This design was run with modified .lib files in place of the original ASAP7 PDK's. Gate delays, capacitances and power were changed (see the excerpt below), so these are not the results of the original ASAP7. The PDK's .lef, .gds and wire RC files are unchanged.

### config.mk
export PLATFORM = asap7
export DESIGN_NAME = hit_lane_packer
export DESIGN_NICKNAME = d
export VERILOG_FILES = /design/src/rtl/hit_lane_packer.sv
export SDC_FILE = /design/constraint.sdc
export NUM_CORES = 2
export LEC_CHECK = 0
export ABC_CLOCK_PERIOD_IN_PS = 950
export BC_NLDM_LIB_FILES = /design/modified/asap7sc7p5t_AO_RVT_FF_nldm_211120.lib /design/modified/asap7sc7p5t_INVBUF_RVT_FF_nldm_220122.lib /design/modified/asap7sc7p5t_OA_RVT_FF_nldm_211120.lib /design/modified/asap7sc7p5t_SIMPLE_RVT_FF_nldm_211120.lib /design/modified/asap7sc7p5t_SEQ_RVT_FF_nldm_220123.lib
export BUFFER_PORTS_ARGS = -buffer_cell BUFx4_ASAP7_75t_R
export CAP_MARGIN = 15
export CORE_ASPECT_RATIO = 1.5
export CORE_UTILIZATION = 49
export CORNER = BC
export CTS_BUF_LIST = BUFx16f_ASAP7_75t_R
export DETAILED_ROUTE_END_ITERATION = 10
export PLACE_DENSITY = 0.72
export SKIP_LAST_GASP = 1
export SYNTH_ARGS = -nofsm -noshare
export SYNTH_HDL_FRONTEND = slang
export SYNTH_SLANG_ARGS = --single-unit
### constraint.sdc
# times in ps, capacitances in fF
create_clock -name clk -period 950 [get_ports clk]
set_input_delay 95 -clock clk [delete_from_list [all_inputs] [get_ports clk]]
set_output_delay 95 -clock clk [all_outputs]
set_load 1 [all_outputs]
### src/rtl/hit_lane_packer.sv
// Packs single sample hits into the 4-lane z-buffer hit bus; oldest hit in lane 0.
// Batches leave when full, after an idle timeout, or on an end-of-frame flush.
module hit_lane_packer #(
    parameter int SIGFIG  = 24,
    parameter int AXIS    = 3,
    parameter int COLORS  = 3,
    parameter int TIMEOUT = 16
) (
    input  logic                     clk,
    input  logic                     rst,
    input  logic [SIGFIG*AXIS-1:0]   hit_in_S,
    input  logic [SIGFIG*COLORS-1:0] color_in_U,
    input  logic                     hit_valid_in_H,
    output logic                     hit_ready_H,
    input  logic                     flush_H,
    output logic                     flush_done_H,
    output logic [SIGFIG*AXIS-1:0]   hit_R18S,
    output logic [SIGFIG*AXIS-1:0]   hit_R18S_1,
    output logic [SIGFIG*AXIS-1:0]   hit_R18S_2,
    output logic [SIGFIG*AXIS-1:0]   hit_R18S_3,
    output logic [SIGFIG*COLORS-1:0] color_R18U,
    output logic [SIGFIG*COLORS-1:0] color_R18U_1,
    output logic [SIGFIG*COLORS-1:0] color_R18U_2,
    output logic [SIGFIG*COLORS-1:0] color_R18U_3,
    output logic                     hit_valid_R18H,
    output logic                     hit_valid_R18H_1,
    output logic                     hit_valid_R18H_2,
    output logic                     hit_valid_R18H_3,
    output logic [31:0]              frag_count_U
);
    localparam int HW = SIGFIG * AXIS;
    localparam int CW = SIGFIG * COLORS;
    localparam int IW = $clog2(TIMEOUT);

    typedef enum logic [1:0] {FILL, FLUSH, DONE} state_t;

    state_t        state, state_nxt;
    logic [2:0]    cnt, cnt_nxt, n;
    logic [IW-1:0] idle, idle_nxt;
    logic          accept, emit, done_nxt;
    logic [HW-1:0] slot_hit [4];
    logic [CW-1:0] slot_col [4];
    logic [HW-1:0] wr_hit [4];
    logic [CW-1:0] wr_col [4];
    logic [HW-1:0] lane_hit [4];
    logic [CW-1:0] lane_col [4];
    logic [HW-1:0] lane_hit_nxt [4];
    logic [CW-1:0] lane_col_nxt [4];
    logic [3:0]    lane_valid, lane_valid_nxt;
    logic          done_q;
    logic [31:0]   frag_q;

    // Handshake: a hit transfers on a cycle where hit_valid_in_H and hit_ready_H are both high;
    // ready is high only in FILL and out of reset. The lane bus has no back-pressure.
    assign hit_ready_H = rst && (state == FILL);
    assign accept      = hit_valid_in_H && hit_ready_H;
    assign n           = cnt + {2'b00, accept};

    always_comb begin
        wr_hit    = slot_hit;
        wr_col    = slot_col;
        state_nxt = state;
        cnt_nxt   = cnt;
        idle_nxt  = idle;
        emit      = 1'b0;
        done_nxt  = 1'b0;
        if (accept) begin
            wr_hit[cnt[1:0]] = hit_in_S;
            wr_col[cnt[1:0]] = color_in_U;
        end
        case (state)
            FILL: begin
                if (n == 3'd4) emit = 1'b1;
                if (flush_H && (n != 3'd0)) emit = 1'b1;
                if (!accept && (cnt != 3'd0) && (idle == IW'(TIMEOUT - 1))) emit = 1'b1;
                if (flush_H) begin
                    if (n != 3'd0) begin
                        state_nxt = FLUSH;
                    end else begin
                        state_nxt = DONE;
                        done_nxt  = 1'b1;
                    end
                end
                cnt_nxt = emit ? 3'd0 : n;
                if (accept || emit) idle_nxt = '0;
                else if (cnt != 3'd0) idle_nxt = idle + IW'(1);
            end
            FLUSH: begin
                state_nxt = DONE;
                done_nxt  = 1'b1;
            end
            DONE:    state_nxt = FILL;
            default: state_nxt = FILL;
        endcase
        // Lanes 0..n-1 carry the batch; unused lanes are forced to zero.
        for (int i = 0; i < 4; i++) begin
            lane_valid_nxt[i] = emit && (3'(i) < n);
            lane_hit_nxt[i]   = lane_valid_nxt[i] ? wr_hit[i] : '0;
            lane_col_nxt[i]   = lane_valid_nxt[i] ? wr_col[i] : '0;
        end
    end

    always_ff @(posedge clk) begin
        if (!rst) begin
            state      <= FILL;
            cnt        <= 3'd0;
            idle       <= '0;
            lane_valid <= 4'b0000;
            done_q     <= 1'b0;
            frag_q     <= 32'd0;
            for (int i = 0; i < 4; i++) begin
                slot_hit[i] <= '0;
                slot_col[i] <= '0;
                lane_hit[i] <= '0;
                lane_col[i] <= '0;
            end
        end else begin
            state      <= state_nxt;
            cnt        <= cnt_nxt;
            idle       <= idle_nxt;
            lane_valid <= lane_valid_nxt;
            done_q     <= done_nxt;
            frag_q     <= frag_q + 32'(emit ? n : 3'd0);
            slot_hit   <= wr_hit;
            slot_col   <= wr_col;
            lane_hit   <= lane_hit_nxt;
            lane_col   <= lane_col_nxt;
        end
    end

    assign hit_R18S         = lane_hit[0];
    assign hit_R18S_1       = lane_hit[1];
    assign hit_R18S_2       = lane_hit[2];
    assign hit_R18S_3       = lane_hit[3];
    assign color_R18U       = lane_col[0];
    assign color_R18U_1     = lane_col[1];
    assign color_R18U_2     = lane_col[2];
    assign color_R18U_3     = lane_col[3];
    assign hit_valid_R18H   = lane_valid[0];
    assign hit_valid_R18H_1 = lane_valid[1];
    assign hit_valid_R18H_2 = lane_valid[2];
    assign hit_valid_R18H_3 = lane_valid[3];
    assign flush_done_H     = done_q;
    assign frag_count_U     = frag_q;
endmodule
### asap7_excerpts/config.mk
# From asap7/config.mk (excerpt)
# A value set with ?= is a default, which the design's own settings replace.
export DONT_USE_CELLS          = *x1p*_ASAP7* *xp*_ASAP7*
export DONT_USE_CELLS          += SDF* ICG*
export PLACE_DENSITY ?= 0.60
export MIN_ROUTING_LAYER       ?= M2
export MIN_CLK_ROUTING_LAYER   ?= M4
export MAX_ROUTING_LAYER       ?= M7
### asap7_excerpts/tech.lef
# From asap7/lef/asap7_tech_1x_201209.lef (excerpt)
LAYER M1
  TYPE ROUTING ;
  DIRECTION VERTICAL ;
  PITCH 0.036 ;
  WIDTH 0.018 ;
END M1
LAYER M2
  TYPE ROUTING ;
  DIRECTION HORIZONTAL ;
  WIDTH 0.018 ;
  PITCH 0.045 0.036 ;
END M2
LAYER M3
  TYPE ROUTING ;
  DIRECTION VERTICAL ;
  PITCH 0.036 ;
  WIDTH 0.018 ;
END M3
LAYER M4
  TYPE ROUTING ;
  DIRECTION HORIZONTAL ;
  PITCH 0.048 ;
  WIDTH 0.024 ;
END M4
LAYER M5
  TYPE ROUTING ;
  DIRECTION VERTICAL ;
  PITCH 0.048 ;
  WIDTH 0.024 ;
END M5
LAYER M6
  TYPE ROUTING ;
  DIRECTION HORIZONTAL ;
  PITCH 0.064 ;
  WIDTH 0.032 ;
END M6
LAYER M7
  TYPE ROUTING ;
  DIRECTION VERTICAL ;
  PITCH 0.064 ;
  WIDTH 0.032 ;
  TYPE ROUTING ;
  DIRECTION VERTICAL ;
END M7
# From asap7/lef/asap7sc7p5t_28_R_1x_220121a.lef (excerpt)
SITE asap7sc7p5t
  CLASS CORE ;
  SIZE 0.054 BY 0.270 ;
END asap7sc7p5t
### asap7_excerpts/setRC.tcl
# From asap7/setRC.tcl (excerpt)
# kohm/um and fF/um, for estimates until the routed wires are extracted.
set_layer_rc -layer M2 -resistance 4.62311E-02 -capacitance 1.84542E-01
set_layer_rc -layer M3 -resistance 3.63251E-02 -capacitance 1.53955E-01
set_layer_rc -layer M4 -resistance 2.03083E-02 -capacitance 1.89434E-01
set_layer_rc -layer M5 -resistance 1.93005E-02 -capacitance 1.71593E-01
set_layer_rc -layer M6 -resistance 1.18619E-02 -capacitance 1.76146E-01
set_layer_rc -layer M7 -resistance 1.25311E-02 -capacitance 1.47030E-01
set_wire_rc -signal -resistance 3.23151E-02 -capacitance 1.73323E-01
set_wire_rc -clock -resistance 5.13971E-02 -capacitance 1.44549E-01
### asap7_excerpts/modified/cells.lib
/* modified .lib: these are not the original PDK's values */
/* Excerpt of the modified library that the flow read. It holds, for a selection of cell families,
   the type with the most total area after synthesis. Some cells of the worst setup path after
   synthesis are included. Delay tables are given for some arcs of that path, cut to the rows and
   columns near its slews and loads. Where several tables fit an arc's edges, the slowest sets its
   delay; tables that set no delay on this path are left out. Further tables are examples, with
   their first few index points only. Units and nominal conditions, the same in each file, are given
   once. Other cells, attributes and tables are omitted. */
/* /design/modified/asap7sc7p5t_AO_RVT_FF_nldm_211120.lib (modified) */
library (asap7sc7p5t_AO_RVT_FF_nldm_211120) {
  delay_model : table_lookup;
  capacitive_load_unit (1,ff);
  leakage_power_unit : "1pW";
  time_unit : "1ps";
  voltage_unit : "1V";
  nom_voltage : 0.77;
  lu_table_template (delay_template_7x7_x1) {
    variable_1 : input_net_transition;
    variable_2 : total_output_net_capacitance;
  }
  cell (AO21x1_ASAP7_75t_R) {
    area : 0.08748;
    leakage_power () {
      value : 109.9;
    }
    pin (Y) {
      direction : output;
      function : "(A1 * A2) + (B)";
      timing () {
        related_pin : "B";
        timing_sense : positive_unate;
        timing_type : combinational;
        when : "(!A1 * A2)";
        cell_rise (delay_template_7x7_x1) {
          index_1 ("5, 10");
          index_2 ("0.72, 1.44");
          values ( \
            "11.1704, 13.4759", \
            "12.7783, 15.0535" \
          );
        }
      }
    }
    pin (A1) {
      direction : input;
      capacitance : 0.545607;
      rise_capacitance : 0.545607;
      fall_capacitance : 0.538205;
    }
    pin (A2) {
      direction : input;
      capacitance : 0.558072;
      rise_capacitance : 0.558072;
      fall_capacitance : 0.557921;
    }
    pin (B) {
      direction : input;
      capacitance : 0.558327;
      rise_capacitance : 0.5516;
      fall_capacitance : 0.558327;
    }
  }
}
/* /design/modified/asap7sc7p5t_INVBUF_RVT_FF_nldm_220122.lib (modified) */
library (asap7sc7p5t_INVBUF_RVT_FF_nldm_211120) {
  lu_table_template (delay_template_7x7_x1) {
    variable_1 : input_net_transition;
    variable_2 : total_output_net_capacitance;
  }
  cell (BUFx2_ASAP7_75t_R) {
    area : 0.0729;
    leakage_power () {
      value : 191.353;
    }
    pin (Y) {
      direction : output;
      function : "A";
      timing () {
        related_pin : "A";
        timing_sense : positive_unate;
        timing_type : combinational;
        cell_rise (delay_template_7x7_x1) {
          index_1 ("5, 10, 20");
          index_2 ("11.52, 23.04");
          values ( \
            "19.715, 30.8511", \
            "20.8372, 31.9702", \
            "22.8132, 33.9541" \
          );
        }
      }
    }
    pin (A) {
      direction : input;
      capacitance : 0.68091;
      rise_capacitance : 0.68091;
      fall_capacitance : 0.680513;
    }
  }
  cell (INVx1_ASAP7_75t_R) {
    area : 0.04374;
    leakage_power () {
      value : 44.0319;
    }
    pin (Y) {
      direction : output;
      function : "!A";
      timing () {
        related_pin : "A";
        timing_sense : negative_unate;
        timing_type : combinational;
        cell_rise (delay_template_7x7_x1) {
          index_1 ("5, 10, 20");
          index_2 ("0.72, 1.44");
          values ( \
            "3.96401, 5.47127", \
            "5.09206, 6.75476", \
            "6.68848, 8.89704" \
          );
        }
      }
    }
    pin (A) {
      direction : input;
      capacitance : 0.594833;
      rise_capacitance : 0.5948;
      fall_capacitance : 0.594833;
    }
  }
}
/* /design/modified/asap7sc7p5t_OA_RVT_FF_nldm_211120.lib (modified) */
library (asap7sc7p5t_OA_RVT_FF_nldm_211120) {
  lu_table_template (delay_template_7x7_x1) {
    variable_1 : input_net_transition;
    variable_2 : total_output_net_capacitance;
  }
  power_lut_template (power_template_7x7_x1) {
    variable_1 : input_transition_time;
    variable_2 : total_output_net_capacitance;
  }
  cell (OA211x2_ASAP7_75t_R) {
    area : 0.11664;
    leakage_power () {
      value : 175.792;
    }
    pin (Y) {
      direction : output;
      function : "(A1 * B * C) + (A2 * B * C)";
      timing () {
        related_pin : "A1";
        timing_sense : positive_unate;
        timing_type : combinational;
        cell_rise (delay_template_7x7_x1) {
          index_1 ("5, 10");
          index_2 ("1.44, 2.88");
          values ( \
            "20.5205, 23.5781", \
            "22.0254, 24.9815" \
          );
        }
      }
      internal_power () {
        related_pin : "C";
        when : "(!A1 * A2 * B)";
        rise_power (power_template_7x7_x1) {
          index_1 ("5, 10");
          index_2 ("1.44, 2.88");
          values ( \
            "0.237034, 0.24323", \
            "0.234835, 0.240822" \
          );
        }
      }
    }
    pin (A1) {
      direction : input;
      capacitance : 0.643988;
      rise_capacitance : 0.6386;
      fall_capacitance : 0.643988;
    }
    pin (A2) {
      direction : input;
      capacitance : 0.678799;
      rise_capacitance : 0.67838;
      fall_capacitance : 0.678799;
    }
    pin (B) {
      direction : input;
      capacitance : 0.52005;
      rise_capacitance : 0.52005;
      fall_capacitance : 0.512046;
    }
    pin (C) {
      direction : input;
      capacitance : 0.532241;
      rise_capacitance : 0.532241;
      fall_capacitance : 0.522579;
    }
  }
}
/* /design/modified/asap7sc7p5t_SIMPLE_RVT_FF_nldm_211120.lib (modified) */
library (asap7sc7p5t_SIMPLE_RVT_FF_nldm_250407) {
  lu_table_template (delay_template_7x7) {
    variable_1 : input_net_transition;
    variable_2 : total_output_net_capacitance;
  }
  power_lut_template (power_template_7x7) {
    variable_1 : input_transition_time;
    variable_2 : total_output_net_capacitance;
  }
  cell (AND2x2_ASAP7_75t_R) {
    area : 0.08748;
    cell_leakage_power : 138.912;
    leakage_power () {
      value : 138.912;
    }
    pin (Y) {
      direction : output;
      function : "(A * B)";
    }
    pin (A) {
      direction : input;
      capacitance : 0.627735;
      rise_capacitance : 0.627735;
      fall_capacitance : 0.615202;
    }
    pin (B) {
      direction : input;
      capacitance : 0.640482;
      rise_capacitance : 0.639514;
      fall_capacitance : 0.640482;
    }
  }
  cell (AND3x1_ASAP7_75t_R) {
    area : 0.08748;
    pin (Y) {
      direction : output;
      function : "(A * B * C)";
      timing () {
        related_pin : "B";
        timing_sense : positive_unate;
        timing_type : combinational;
        cell_rise (delay_template_7x7) {
          index_1 ("5, 10");
          index_2 ("0.72, 1.44");
          values ( \
            "16.437, 18.9895", \
            "17.3642, 19.9093" \
          );
        }
      }
    }
    pin (A) {
      direction : input;
      capacitance : 0.725187;
      rise_capacitance : 0.724188;
      fall_capacitance : 0.725187;
    }
    pin (B) {
      direction : input;
      capacitance : 0.679816;
      rise_capacitance : 0.679816;
      fall_capacitance : 0.667416;
    }
    pin (C) {
      direction : input;
      capacitance : 0.716413;
      rise_capacitance : 0.716413;
      fall_capacitance : 0.703161;
    }
  }
  cell (FAx1_ASAP7_75t_R) {
    area : 0.20412;
    pin (CON) {
      direction : output;
      function : "(!A * !B) + (!A * !CI) + (!B * !CI)";
      timing () {
        related_pin : "B";
        timing_sense : negative_unate;
        timing_type : combinational;
        when : "(!A * CI)";
        cell_rise (delay_template_7x7) {
          index_1 ("10, 20, 40");
          index_2 ("1.44, 2.88");
          values ( \
            "26.4716, 36.3436", \
            "30.3353, 40.2783", \
            "38.1144, 48.4585" \
          );
        }
      }
    }
    pin (SN) {
      direction : output;
      function : "(A * B * !CI) + (A * !B * CI) + (!A * B * CI) + (!A * !B * !CI)";
    }
    pin (A) {
      direction : input;
      capacitance : 2.32934;
      rise_capacitance : 2.32934;
      fall_capacitance : 2.3272;
    }
    pin (B) {
      direction : input;
      capacitance : 2.55586;
      rise_capacitance : 2.55213;
      fall_capacitance : 2.55586;
    }
    pin (CI) {
      direction : input;
      capacitance : 1.88247;
      rise_capacitance : 1.87991;
      fall_capacitance : 1.88247;
    }
  }
  cell (MAJx2_ASAP7_75t_R) {
    area : 0.13122;
    cell_leakage_power : 142.974;
    leakage_power () {
      value : 142.974;
    }
    pin (Y) {
      direction : output;
      function : "(A * B) + (A * C) + (B * C)";
    }
    pin (A) {
      direction : input;
      capacitance : 0.752501;
      rise_capacitance : 0.752501;
      fall_capacitance : 0.752153;
    }
    pin (B) {
      direction : input;
      capacitance : 1.4258;
      rise_capacitance : 1.4132;
      fall_capacitance : 1.4258;
    }
    pin (C) {
      direction : input;
      capacitance : 1.22785;
      rise_capacitance : 1.22494;
      fall_capacitance : 1.22785;
    }
  }
  cell (NAND2x1_ASAP7_75t_R) {
    area : 0.08748;
    cell_leakage_power : 106.613;
    leakage_power () {
      value : 106.613;
    }
    pin (Y) {
      direction : output;
      function : "(!A) + (!B)";
      timing () {
        related_pin : "A";
        timing_sense : negative_unate;
        timing_type : combinational;
        cell_rise (delay_template_7x7) {
          index_1 ("5, 10");
          index_2 ("0.72, 1.44, 2.88");
          values ( \
            "5.58356, 7.02518, 9.8275", \
            "6.76367, 8.2139, 11.0353" \
          );
        }
      }
      internal_power () {
        related_pin : "B";
        rise_power (power_template_7x7) {
          index_1 ("5, 10");
          index_2 ("0.72, 1.44");
          values ( \
            "0.194244, 0.212372", \
            "0.177162, 0.19289" \
          );
        }
      }
    }
    pin (A) {
      direction : input;
      capacitance : 0.949502;
      rise_capacitance : 0.949502;
      fall_capacitance : 0.919873;
    }
    pin (B) {
      direction : input;
      capacitance : 0.950884;
      rise_capacitance : 0.949467;
      fall_capacitance : 0.950884;
    }
  }
  cell (NOR2x1_ASAP7_75t_R) {
    area : 0.08748;
    cell_leakage_power : 84.8649;
    leakage_power () {
      value : 84.8649;
    }
    pin (Y) {
      direction : output;
      function : "(!A * !B)";
      timing () {
        related_pin : "A";
        timing_sense : negative_unate;
        timing_type : combinational;
        cell_fall (delay_template_7x7) {
          index_1 ("10, 20");
          index_2 ("1.44, 2.88");
          values ( \
            "8.52958, 11.4047", \
            "10.8338, 14.0136" \
          );
        }
      }
    }
    pin (A) {
      direction : input;
      capacitance : 1.03497;
      rise_capacitance : 1.00011;
      fall_capacitance : 1.03497;
    }
    pin (B) {
      direction : input;
      capacitance : 1.04898;
      rise_capacitance : 1.04898;
      fall_capacitance : 1.04712;
    }
  }
  cell (OR3x1_ASAP7_75t_R) {
    area : 0.08748;
    cell_leakage_power : 88.0961;
    leakage_power () {
      value : 88.0961;
    }
    pin (Y) {
      direction : output;
      function : "(A) + (B) + (C)";
    }
    pin (A) {
      direction : input;
      capacitance : 0.673306;
      rise_capacitance : 0.673306;
      fall_capacitance : 0.672041;
    }
    pin (B) {
      direction : input;
      capacitance : 0.631583;
      rise_capacitance : 0.619504;
      fall_capacitance : 0.631583;
    }
    pin (C) {
      direction : input;
      capacitance : 0.665656;
      rise_capacitance : 0.652158;
      fall_capacitance : 0.665656;
    }
  }
  cell (OR3x2_ASAP7_75t_R) {
    area : 0.10206;
    pin (Y) {
      direction : output;
      function : "(A) + (B) + (C)";
      timing () {
        related_pin : "C";
        timing_sense : positive_unate;
        timing_type : combinational;
        cell_rise (delay_template_7x7) {
          index_1 ("20, 40");
          index_2 ("2.88, 5.76");
          values ( \
            "13.7196, 16.6422", \
            "16.4268, 19.3777" \
          );
        }
      }
    }
    pin (A) {
      direction : input;
      capacitance : 0.674208;
      rise_capacitance : 0.674208;
      fall_capacitance : 0.673142;
    }
    pin (B) {
      direction : input;
      capacitance : 0.631528;
      rise_capacitance : 0.619331;
      fall_capacitance : 0.631528;
    }
    pin (C) {
      direction : input;
      capacitance : 0.66271;
      rise_capacitance : 0.649279;
      fall_capacitance : 0.66271;
    }
  }
  cell (XNOR2x2_ASAP7_75t_R) {
    area : 0.16038;
    cell_leakage_power : 308.73;
    leakage_power () {
      value : 308.73;
    }
    pin (Y) {
      direction : output;
      function : "(A * B) + (!A * !B)";
      timing () {
        related_pin : "A";
        timing_sense : non_unate;
        timing_type : combinational;
        cell_rise (delay_template_7x7) {
          index_1 ("5, 10, 20");
          index_2 ("1.44, 2.88");
          values ( \
            "15.5515, 17.252", \
            "16.418, 18.1226", \
            "17.9347, 19.6371" \
          );
        }
      }
    }
    pin (A) {
      direction : input;
      capacitance : 0.984838;
      rise_capacitance : 0.979005;
      fall_capacitance : 0.984838;
    }
    pin (B) {
      direction : input;
      capacitance : 0.923049;
      rise_capacitance : 0.923049;
      fall_capacitance : 0.835577;
    }
  }
}
/* /design/modified/asap7sc7p5t_SEQ_RVT_FF_nldm_220123.lib (modified) */
library (asap7sc7p5t_SEQ_RVT_FF_nldm_220123) {
  lu_table_template (delay_template_7x7) {
    variable_1 : input_net_transition;
    variable_2 : total_output_net_capacitance;
  }
  power_lut_template (passive_power_template_7x1) {
    variable_1 : input_transition_time;
  }
  cell (DFFHQNx1_ASAP7_75t_R) {
    area : 0.2916;
    leakage_power () {
      value : 235.089;
    }
    pin (QN) {
      direction : output;
      function : "IQN";
      timing () {
        related_pin : "CLK";
        timing_sense : non_unate;
        timing_type : rising_edge;
        cell_rise (delay_template_7x7) {
          index_1 ("5, 10");
          index_2 ("0.72, 1.44");
          values ( \
            "44.5565, 48.9538", \
            "46.6327, 50.9775" \
          );
        }
      }
    }
    pin (CLK) {
      direction : input;
      capacitance : 0.54289;
      rise_capacitance : 0.538147;
      fall_capacitance : 0.54289;
      internal_power () {
        when : "(!D * !QN)";
        fall_power (passive_power_template_7x1) {
          index_1 ("5, 10, 20");
          values ( \
            "0.459861, 0.456149, 0.452845" \
          );
        }
      }
    }
    pin (D) {
      direction : input;
      capacitance : 0.646204;
      rise_capacitance : 0.646204;
      fall_capacitance : 0.644026;
    }
    ff (IQN,IQNN) {
      clocked_on : "CLK";
      next_state : "!D";
    }
  }
}
The following results are with the modified .lib, not the original.
* Cells and area after synthesis, for the excerpt's cell types *
cells by type
  cell type                      count  area of all instances (um^2)
  DFFHQNx1                       1,198  349.337
  OA211x2                        1,011  117.923
  NAND2x1                        584    51.088
  INVx1                          629    27.512
  BUFx2                          302    22.016
  AND2x2                         168    14.697
  OR3x1                          34     2.974
  NOR2x1                         25     2.187
  AND3x1                         24     2.100
  AO21x1                         23     2.012
  XNOR2x2                        5      0.802
  MAJx2                          2      0.262
  FAx1                           1      0.204
  OR3x2                          1      0.102
  types not in the excerpt (19)  98     11.810
  total                          4,105  605.026

* Worst setup path after synthesis, arc by arc *
Ideal clock, no wire load.

launch
  path kind = input to register
  input arrival = 95.0 ps

arcs
  cell type  pins      transitions   input slew (ps)  output load (fF)  arc delay (ps)
  AND4x1     D -> Y    rise -> rise  0.0              1.57              23.8
  BUFx6f     A -> Y    rise -> rise  15.9             7.39              12.2
  AO21x1     B -> Y    rise -> rise  8.0              0.70              12.1
  AND4x2     D -> Y    rise -> rise  8.7              5.74              34.6
  OR3x2      C -> Y    rise -> rise  24.6             5.14              16.6
  NOR2x1     A -> Y    rise -> fall  13.2             2.56              11.6
  FAx1       B -> CON  fall -> rise  14.8             2.34              34.5
  MAJx2      B -> Y    rise -> rise  55.3             3.16              42.2
  BUFx2      A -> Y    rise -> rise  19.8             12.18             23.4
  OR3x1      B -> Y    rise -> rise  28.4             0.68              10.9
  AND3x1     B -> Y    rise -> rise  5.6              0.65              16.3

end of the path
  arrival time = 333.2 ps
  data required time = 929.8 ps
  slack = 596.6 ps

The following results are with the modified .lib, not the original.
==> impl_metrics.csv <==
group,metric,value,unit
layout,syn_to_final_growth,14.8,%
pwr,power,2440,µW
layout,fillers,5836,
synth,async_reset_ff_share,0,%
layout,final_cell_mix,"DFFHQNx1 (1,198), OA211x2 (1,011), BUFx4 (760), INVx1 (636), NAND2x1 (582)",
layout,nNetsFinal,4777,
worst_setup_path,worstSetupStartpointType,"primary input",
pwr,pwr-share-comb,9.2,%
global_routing,overflow,0,
clocking,cts_htree_levels,2,
synth,syn_area,605,µm²
worst_setup_path,crit_chain,"BUFx6f -> AND4x1 -> AO21x1 -> AND4x2 -> NOR2x1 -> AND3x2 -> AO21x2 -> BUFx3 -> OA211x2",
timing,maxSlewViolCount,102,
pwr,irDropWorstVdd,0.00215,V
routing,wl_m3,6070,µm
clocking,root_buffer,"BUFx16f",
placement,finalWeightedCongestion,0.565,
clocking,postCtsSetupBuffers,0,
pwr,p_seq_share,51.5,%
synth,seq_area_frac_synth,57.7,%
clocking,clk_latency,58,ps
routing,ant_nets,0,
clocking,cts_tree,"done",
worst_setup_path,cp_top_family,"compound AO/OA/AOI/OAI gates",
placement,io_buffers,761,
placement,dpl.cell_count,4971,
synth,syn_inst,4105,
timing,period_needed,478,ps
global_routing,grt_pass1_vias,33300,
clocking,clock_sinks,1198,
floorplanning,fp.coreArea,1230,µm²
routing,drc,0,
worst_setup_path,critPathLaunch,"rst",
layout,layout_commonest_cell,"DFFHQNx1",
min_path,hp-start,"flush_H",
pwr,pwr-share-clk,39.4,%
worst_setup_path,cp_slowest_cell,"OA211x2",
worst_setup_path,path_class,"primary input to flip-flop",
worst_setup_path,required,994,ps
routing,routedWlPerCell,2.64,µm
synth,ys.flop_type,"DFFHQNx1",
timing,skew,9.19,ps
floorplanning,row_count,159,
outcome,outcome,"complete, but fails checks",
routing,dr.pass1.iters,4,
floorplanning,die_h,45.0,µm
timing,final-setup-viol-count,0,
timing,finalHoldViolations,0,
worst_setup_path,timing.rr.start,"state[1]",
timing,relSlewSlack,-13.8,%
synth,synth.distinct_cells,33,
pwr,internal_power,1610,µW
floorplanning,die_area,1380,µm²
timing,max_clock_freq,2090,MHz
worst_setup_path,cp_max_fo,76,
job,drv_cap,0,
pwr,sw_frac_of_total,34.0,%
pwr,pwr_density_cell,3520,nW/µm²
clocking,post_cts_resized,0,
floorplanning,initial_core_util,49.2,%
routing,drtIter0Drc,1112,
synth,syn-num-nets,4254,
worst_setup_path,worstPathArrival,522,ps
global_routing,grt_pass1_wl,19600,µm
routing,via_per_inst,7.60,
routing,wl_m2,5110,µm
synth,ys_ff_latch,1198,
global_routing,grt.total_usage,11.1,%
timing,min_period_over_period,50.3,%
worst_setup_path,crit_path_end_kind,"flip-flop",
routing,vias,38500,
layout,n_antenna_cell,0,
clocking,clkTransAtPathRegs,11,ps
floorplanning,ios,762,
layout,stdcell_count,5065,
floorplanning,die_w,30.7,µm
min_path,hold_path_class,"primary input to flip-flop",
pwr,p_switching,830,µW
worst_setup_path,critical_path.max_stage_delay,90,ps
outcome,violations,"slew limit",
clocking,hold_buffers,0,
layout,drive_gt1_share,44.9,%
placement,hpwlAfterDp,8970,µm
pwr,leakage,0.781,µW
timing,rsz0062_at_grt,"false",
global_routing,grt_max_degree,171,
timing,setup-tns-final,0,ps
synth,yosysWarnings,1,
synth,synth_area_per_cell,0.147,µm²
routing,wl_m4,1670,µm
worst_setup_path,crit_buf_inv,2,
clocking,numCtsBuffers,48,
timing,worstMarginPinSlew,364,ps
placement,pre_cts_ws,482,ps
timing,worst_slack,472,ps
clocking,cts_buffer_depth,3,
routing,wirelength,13400,µm
metrics by stage:
step,area [µm²],hold slack [ps],util (%)
CTS,693,36.7,56.4
global route,694,44.7,56.5
finish,694,50.3,56.5
global placement,673,59.0,54.8
detailed placement,673,60.0,54.8
floorplan,605,57.4,-
routing by layer:
metal  track usage (%)  vias to the layer above
M4                4.66                      429
M5                2.80                        8
M7                   0                        -
M2                26.8                    21000
M6                   0                        2
M1                   -                    14700
M3                20.8                     2343
final cells by class:
class / count / area [µm²] / share of cell area, %
clock inverters: 40 / 3.99 / 0.575
flip-flops and latches: 1198 / 349 / 50.3
clock buffers: 49 / 15.7 / 2.26
inverters: 629 / 27.5 / 3.96
well taps: 398 / 11.6 / 1.67
multi-input cells: 1959 / 204 / 29.4
repair buffers: 792 / 82.3 / 11.8
sequential cells by signal (all words and copies together), names as in the netlist, 4 cells and up:
register      cells
frag_count_U     32
slot_hit        288
hit_R18S_3       72
slot_col        288
color_R18U_1     72
hit_R18S_1       72
lane_valid        4
color_R18U_3     72
idle              4
color_R18U_2     72
hit_R18S_2       72
color_R18U       72
hit_R18S         72
Yosys cell counts, types with 2 or more instances:
library cell  count  area (µm²)
NOR2x1           25        2.19
NAND2x1         584        51.1
MAJx2             2       0.262
INVx1           629        27.5
OR4x1            20        2.04
OR3x1            34        2.97
AND5x1           15        1.75
OAI21x1          10        1.17
BUFx2           302        22.0
AND4x1            3       0.306
OA21x2           10        1.02
AO31x2            3       0.700
OR5x1             3       0.350
OA211x2        1011         118
AO21x1           23        2.01
AO32x1            2       0.233
BUFx6f           11        1.60
AND3x1           24        2.10
XNOR2x2           5       0.802
BUFx3             3       0.262
BUFx12f           2       0.525
OR2x2             9       0.787
AND2x2          168        14.7
DFFHQNx1       1198         349
cells by family after synthesis:
family                   after synthesis  share of synthesized area, %
AND/OR/NAND/NOR                      891                          13.1
AO/OA/AOI/OAI                       1060                          20.4
XOR/XNOR                               5                         0.133
buffers and inverters                948                          8.60
flip-flops                          1198                          57.7
adder cells (fa/ha/maj)                3                        0.0771
power by group through the flow:
stage	clock network [µW]	logic, µW	registers (µW)
floorplan	0	157	1300
global placement	0	216	1300
detailed placement	0	218	1300
CTS	970	220	1260
global route	1020	233	1260
finish	961	224	1260
final timing paths:
check                    end  slack [ps]  cells after the start
max          color_R18U_1[0]         472                      9
min                 state[0]          50                      2
min reg2reg   hit_R18S_2[48]          53                      2
max reg2reg  color_R18U_1[0]         478                      8
(Power assumes the default switching activity.)
